### src/rtl/cpu_pkg.sv
// Shared RV decode constants: instruction field positions and load funct3 encodings.
package cpu_pkg;

  localparam int RD_LSB  = 7;
  localparam int F3_LSB  = 12;
  localparam int RS1_LSB = 15;
  localparam int RS2_LSB = 20;

  localparam logic [2:0] F3_LB  = 3'b000;
  localparam logic [2:0] F3_LH  = 3'b001;
  localparam logic [2:0] F3_LW  = 3'b010;
  localparam logic [2:0] F3_LD  = 3'b011;
  localparam logic [2:0] F3_LBU = 3'b100;
  localparam logic [2:0] F3_LHU = 3'b101;
  localparam logic [2:0] F3_LWU = 3'b110;

endpackage

### src/rtl/regfile_btn_ctrl_if.sv
// Core-side register file bus: decode input, write-back and the two read ports.
interface regfile_btn_ctrl_if #(
  parameter int XLEN = 32
);
  logic [31:0]     instr;
  logic            reg_write;
  logic            mem_to_reg;
  logic [XLEN-1:0] wr_data;
  logic [XLEN-1:0] rdata1;
  logic [XLEN-1:0] rdata2;

  modport master (
    output instr, reg_write, mem_to_reg, wr_data,
    input  rdata1, rdata2
  );

  modport slave (
    input  instr, reg_write, mem_to_reg, wr_data,
    output rdata1, rdata2
  );
endinterface

### src/rtl/regfile_btn_ctrl_load_ext.sv
// Load-data sign/zero extension; transparent unless the write-back comes from memory.
module load_ext
  import cpu_pkg::*;
#(
  parameter int XLEN = 32
) (
  input  logic [2:0]      funct3,
  input  logic            mem_to_reg,
  input  logic [XLEN-1:0] data,
  output logic [XLEN-1:0] ext
);

  always_comb begin
    ext = data;
    if (mem_to_reg) begin
      unique case (funct3)
        F3_LB:   ext = XLEN'($signed(data[7:0]));
        F3_LH:   ext = XLEN'($signed(data[15:0]));
        F3_LW:   ext = XLEN'($signed(data[31:0]));
        F3_LBU:  ext = XLEN'(data[7:0]);
        F3_LHU:  ext = XLEN'(data[15:0]);
        F3_LWU:  ext = XLEN'(data[31:0]);
        default: ext = data;
      endcase
    end
  end

endmodule

### src/rtl/regfile_btn_ctrl.sv
// Integer register file with load extension, write forwarding and sticky button flags
// mapped onto registers BTN_BASE..BTN_BASE+NBTN-1.
module regfile_btn_ctrl
  import cpu_pkg::*;
#(
  parameter int XLEN     = 32,
  parameter int NREG     = 32,
  parameter int NBTN     = 3,
  parameter int BTN_BASE = 21,
  parameter int BYPASS   = 1
) (
  input  logic                clk,
  input  logic                reset,
  regfile_btn_ctrl_if.slave   bus,
  input  logic [NBTN-1:0]     btn_in,
  output logic [NBTN-1:0]     btn_flags
);

  localparam int AW = $clog2(NREG);

  logic [AW-1:0]   rd, rs1, rs2;
  logic [2:0]      funct3;
  logic [XLEN-1:0] wr_ext;
  logic [XLEN-1:0] regs [NREG];
  logic [NBTN-1:0] rise;
  logic            wr_en;
  logic            unused_instr;

  assign rd     = bus.instr[RD_LSB  +: AW];
  assign rs1    = bus.instr[RS1_LSB +: AW];
  assign rs2    = bus.instr[RS2_LSB +: AW];
  assign funct3 = bus.instr[F3_LSB  +: 3];
  assign wr_en  = bus.reg_write && (rd != '0);
  assign unused_instr = ^bus.instr;

  load_ext #(.XLEN(XLEN)) u_load_ext (
    .funct3     (funct3),
    .mem_to_reg (bus.mem_to_reg),
    .data       (bus.wr_data),
    .ext        (wr_ext)
  );

  for (genvar g = 0; g < NBTN; g++) begin : g_btn
    logic s1, s2, s3;
    always_ff @(posedge clk or negedge reset) begin
      if (!reset) begin
        s1 <= 1'b0;
        s2 <= 1'b0;
        s3 <= 1'b0;
      end else begin
        s1 <= btn_in[g];
        s2 <= s1;
        s3 <= s2;
      end
    end
    assign rise[g] = s2 & ~s3;
  end

  // Button rises are applied after the software write so a same-cycle collision leaves the flag set.
  always_ff @(posedge clk or negedge reset) begin
    if (!reset) begin
      for (int i = 0; i < NREG; i++) regs[AW'(i)] <= '0;
    end else begin
      if (wr_en) regs[rd] <= wr_ext;
      for (int i = 0; i < NBTN; i++) begin
        if (rise[i]) regs[AW'(BTN_BASE + i)] <= XLEN'(1);
      end
    end
  end

  always_comb begin
    bus.rdata1 = '0;
    bus.rdata2 = '0;
    if (rs1 != '0) begin
      bus.rdata1 = (BYPASS != 0 && wr_en && rd == rs1) ? wr_ext : regs[rs1];
    end
    if (rs2 != '0) begin
      bus.rdata2 = (BYPASS != 0 && wr_en && rd == rs2) ? wr_ext : regs[rs2];
    end
  end

  always_comb begin
    btn_flags = '0;
    for (int i = 0; i < NBTN; i++) btn_flags[i] = regs[AW'(BTN_BASE + i)][0];
  end

endmodule

### src/flat_wrapper.sv
// flat-port wrapper written by rule: the top's interface ports become plain ports
module regfile_btn_ctrl_flat import cpu_pkg::*;
#(
  parameter int XLEN     = 32,
  parameter int NREG     = 32,
  parameter int NBTN     = 3,
  parameter int BTN_BASE = 21,
  parameter int BYPASS   = 1
)
  (clk, reset, btn_in, btn_flags, bus_instr, bus_reg_write, bus_mem_to_reg, bus_wr_data, bus_rdata1, bus_rdata2);
  regfile_btn_ctrl_if #(.XLEN(XLEN)) bus_i ();
  input  logic clk;
  input  logic reset;
  input  logic [NBTN-1:0] btn_in;
  output logic [NBTN-1:0] btn_flags;
  input wire logic [$bits(bus_i.instr)-1:0] bus_instr;
  input wire logic [$bits(bus_i.reg_write)-1:0] bus_reg_write;
  input wire logic [$bits(bus_i.mem_to_reg)-1:0] bus_mem_to_reg;
  input wire logic [$bits(bus_i.wr_data)-1:0] bus_wr_data;
  output wire logic [$bits(bus_i.rdata1)-1:0] bus_rdata1;
  output wire logic [$bits(bus_i.rdata2)-1:0] bus_rdata2;
  assign bus_i.instr = bus_instr;
  assign bus_i.reg_write = bus_reg_write;
  assign bus_i.mem_to_reg = bus_mem_to_reg;
  assign bus_i.wr_data = bus_wr_data;
  assign bus_rdata1 = bus_i.rdata1;
  assign bus_rdata2 = bus_i.rdata2;
  regfile_btn_ctrl #(.XLEN(XLEN), .NREG(NREG), .NBTN(NBTN), .BTN_BASE(BTN_BASE), .BYPASS(BYPASS)) u_core (.clk(clk), .reset(reset), .bus(bus_i), .btn_in(btn_in), .btn_flags(btn_flags));
endmodule
### config.mk
export PLATFORM = ihp-sg13g2
export DESIGN_NAME = regfile_btn_ctrl_flat
export DESIGN_NICKNAME = d
export VERILOG_FILES = /design/src/rtl/cpu_pkg.sv /design/src/rtl/regfile_btn_ctrl_if.sv /design/src/rtl/regfile_btn_ctrl_load_ext.sv /design/src/rtl/regfile_btn_ctrl.sv /design/src/flat_wrapper.sv
export SDC_FILE = /design/constraint.sdc
export NUM_CORES = 2
export LEC_CHECK = 0
export BUFFER_PORTS_ARGS = -buffer_cell sg13g2_buf_2
export CORE_MARGIN = 35
export CORE_UTILIZATION = 45
export CTS_CLUSTER_SIZE = 8
export DETAILED_ROUTE_END_ITERATION = 10
export GPL_ROUTABILITY_DRIVEN = 0
export PLACE_DENSITY_LB_ADDON = 0.15
export SKIP_LAST_GASP = 1
export SYNTH_ARGS = -nofsm -noshare
export SYNTH_HDL_FRONTEND = slang
export SYNTH_SLANG_ARGS = --single-unit
export TNS_END_PERCENT = 100
### constraint.sdc
create_clock -name clk -period 2.1 [get_ports clk]
set_input_delay 0.63 -clock clk [delete_from_list [all_inputs] [get_ports clk]]
set_output_delay 0.63 -clock clk [all_outputs]
set_load 0.1 [all_outputs]
==> impl_metrics.yaml <==
timing:
  rsz0062_at_grt: "yes"
  final_hold_viol_count: 0
  final.setup.tns_ns: -36.98
  slew_viol_final: 0
  drv_fanout: 1
  tightest_slew_ns: 0.429
  final.setup_skew_ns: 0
  finalSetupViolations: 64
  fin_crit_ns: 2.83
  holdWs_ns: 0.291
  fin_crit_sh: 1.35
  fmax_ghz: 0.353
  max_slew_margin: 0.829
  setup_slack_ns: -0.729
power_and_ir_drop:
  peakVddDrop_mv: 16.0
  powerDensity_mw_per_mm2: 452
  leakage_nw: 7060
clocking:
  clkSinkCount: 992
  cts_buffer_depth: 4
  hold_buffers: 0
  tritoncts: "done"
  clock_latency_ns: 0.41
  root_buffer: "buf_16"
  cts.htree.levels: 5
  clk_pin_slew_ns: 0.02
  numCtsBuffers: 173
final_layout:
  top_regs: "u_core.regs (992)"
  fillCellCount: 10957
  n_antenna_cell: 0
  nets: 6844
  largest_register_ffs: 992
  design_area_mm2: 0.133
  area_delta_synth_final_pct: 30.1
  top_register: "u_core.regs"
  drive_gt1_frac: 0.202
grt:
  grt_first_pass_wirelength_um: 423000
  grt.overflow.total: 0
  grt_pass1_vias: 46936
  antenna_found_initial: 2
  track_usage: 0.127
  grt_max_degree: 17
synth:
  syn_avg_cell_area_um2: 20.4
  synth_top_area_share: 0.474
  netlist_instances: 5031
  synthTopCellsByArea: "dfrbpq_1 (47%), mux4_1 (15%), mux2_1 (5.2%)"
  ys_warn_count: 2
  ys_seq_area_frac: 0.474
  synth.distinct_cells: 40
  synth_top_cell_by_area: "dfrbpq_1"
  syn_area_mm2: 0.103
  ys_ff_latch: 992
  synthFlopType: "dfrbpq_1"
  ys_top_cells_by_count: "dfrbpq_1 (992), o21ai_1 (569), nor2_1 (541), a21oi_1 (523), nand2_1 (432)"
  yosysMostFrequentCell: "dfrbpq_1"
routing:
  remaining_drc_errors: 0
  vias_per_cell: 7.04
  wl_um: 306000
  vias: 47709
  wl_per_cell_um: 45.2
  drtAntennaViolNets: 0
  drt_pass1_iterations: 5
  drt_iter0_drc: 3404
floorplanning:
  std_cell_rows: 125
  fp.coreArea_mm2: 0.225
  die_h_um: 547
  tap_cells: 0
  die_area_mm2: 0.300
  start_util: 0.455
  fp.dieW_um: 547
  io_pins: 138
place:
  dpl.hpwl_um: 235000
  port_buffers: 117
  place_area_mm2: 0.118
outcome:
  violations: "max-fanout violations, negative setup slack"
  status: "finished with violations"
setup_path:
  critPathCaptureType: "primary output"
  start_kind: "input port"
  crit_type: "in -> out"
  arrival_ns: 2.20
  worstPathRequired_ns: 1.47
  cp_max_fo: 8
flow_run:
  max_cap_violations: 0
worst_hold_path:
  hold_class: "reg -> reg"
## cell families after synthesis
group / synth area share
compound gates: 0.121
simple gates: 0.110
xor+xnor: 0.00127
other cells: 0.000142
buf+inv: 0.0925
mux: 0.201
flops: 0.474
## timing repair
action / 4_1_cts / 5_1_grt
pin swaps: 145 / 146
setup endpoints to repair: 64 / 64
setup buffers: 126 / 75
resized for setup: 412 / 182
## layout by cell type, fill, tap and decap left out, drive strengths merged
cell type / n
and2: 29
nand3b: 9
a21o: 18
o21ai: 569
dfrbpq: 992
xor2: 9
or3: 9
or4: 2
and3: 4
a21oi: 523
tielo: 3
mux4: 400
a22oi: 67
nand3: 35
mux2: 295
or2: 36
a221oi: 109
inv: 37
nor2b: 66
nand2: 436
buf: 1837
tiehi: 512
nor3: 52
nor4: 39
nor2: 557
nand2b: 118
nand4: 12
## per-stage QoR
stage / util / cells / setup WS (ns) / total power, mW
2_1_floorplan: - / 5544 / -0.872 / 37.4
3_3_place_gp: 0.526 / 6430 / -1.03 / 40.8
3_5_place_dp: 0.526 / 6432 / -1.16 / 41.0
4_1_cts: 0.584 / 6726 / -0.731 / 59.8
5_1_grt: 0.592 / 6775 / -0.834 / 61.8
6_report: 0.592 / 6775 / -0.729 / 60.3
## power breakdown
| group | switching [mW] | internal, mW |
|---|---|---|
| Clock | 6.33 | 12.3 |
| Combinational | 4.50 | 5.22 |
| Sequential | 1.87 | 30.1 |
## path summary, 6_finish.rpt
kind / from / to / slack, ns / cells after the start
worst max-delay path: bus_instr[21] / bus_rdata2[25] / -0.73 / 11
worst min-delay path: u_core.regs[679]$_DFFE_PN0P_ / u_core.regs[679]$_DFFE_PN0P_ / 0.29 / 2
worst max register to register: u_core.regs[729]$_DFFE_PN0P_ / u_core.regs[729]$_DFFE_PN0P_ / 1.59 / 2
worst min register to register: u_core.regs[679]$_DFFE_PN0P_ / u_core.regs[679]$_DFFE_PN0P_ / 0.29 / 2
max in group asynchronous: reset / u_core.regs[545]$_DFFE_PN0P_ / 0.64 / 6
min in group asynchronous: reset / u_core.regs[911]$_DFFE_PN0P_ / 0.81 / 3
## cell type report
cell class	instances	area, um^2	share of cell area
flip-flops and latches	992	48600	0.364
multi-input cells	3394	45300	0.340
repair buffers	1660	27600	0.206
clock buffers	177	8030	0.0601
tie cells	515	3740	0.0280
inverters	37	245	0.00183
## worst max-delay path: stages
cell      delay, ns
buf_16         0.06
buf_16         0.08
buf_16         0.08
buf_16         0.07
mux4_1         0.23
a21oi_2        0.07
a221oi_1       0.19
nand4_1        0.35
buf_4          0.17
o21ai_1        0.10
buf_16         0.15
## per-layer routing
| layer | vias to the layer above | wire, um | part of all wire | global-route usage |
|---|---|---|---|---|
| Metal1 | 22363 | - | - | - |
| Metal4 | 51 | 18100 | 0.059 | 0.00828 |
| Metal3 | 1937 | 143000 | 0.47 | 0.216 |
| Metal5 | - | 767 | 0.0025 | 0.0000668 |
| Metal2 | 23358 | 145000 | 0.47 | 0.288 |
Power figures use the tool's default switching activity.
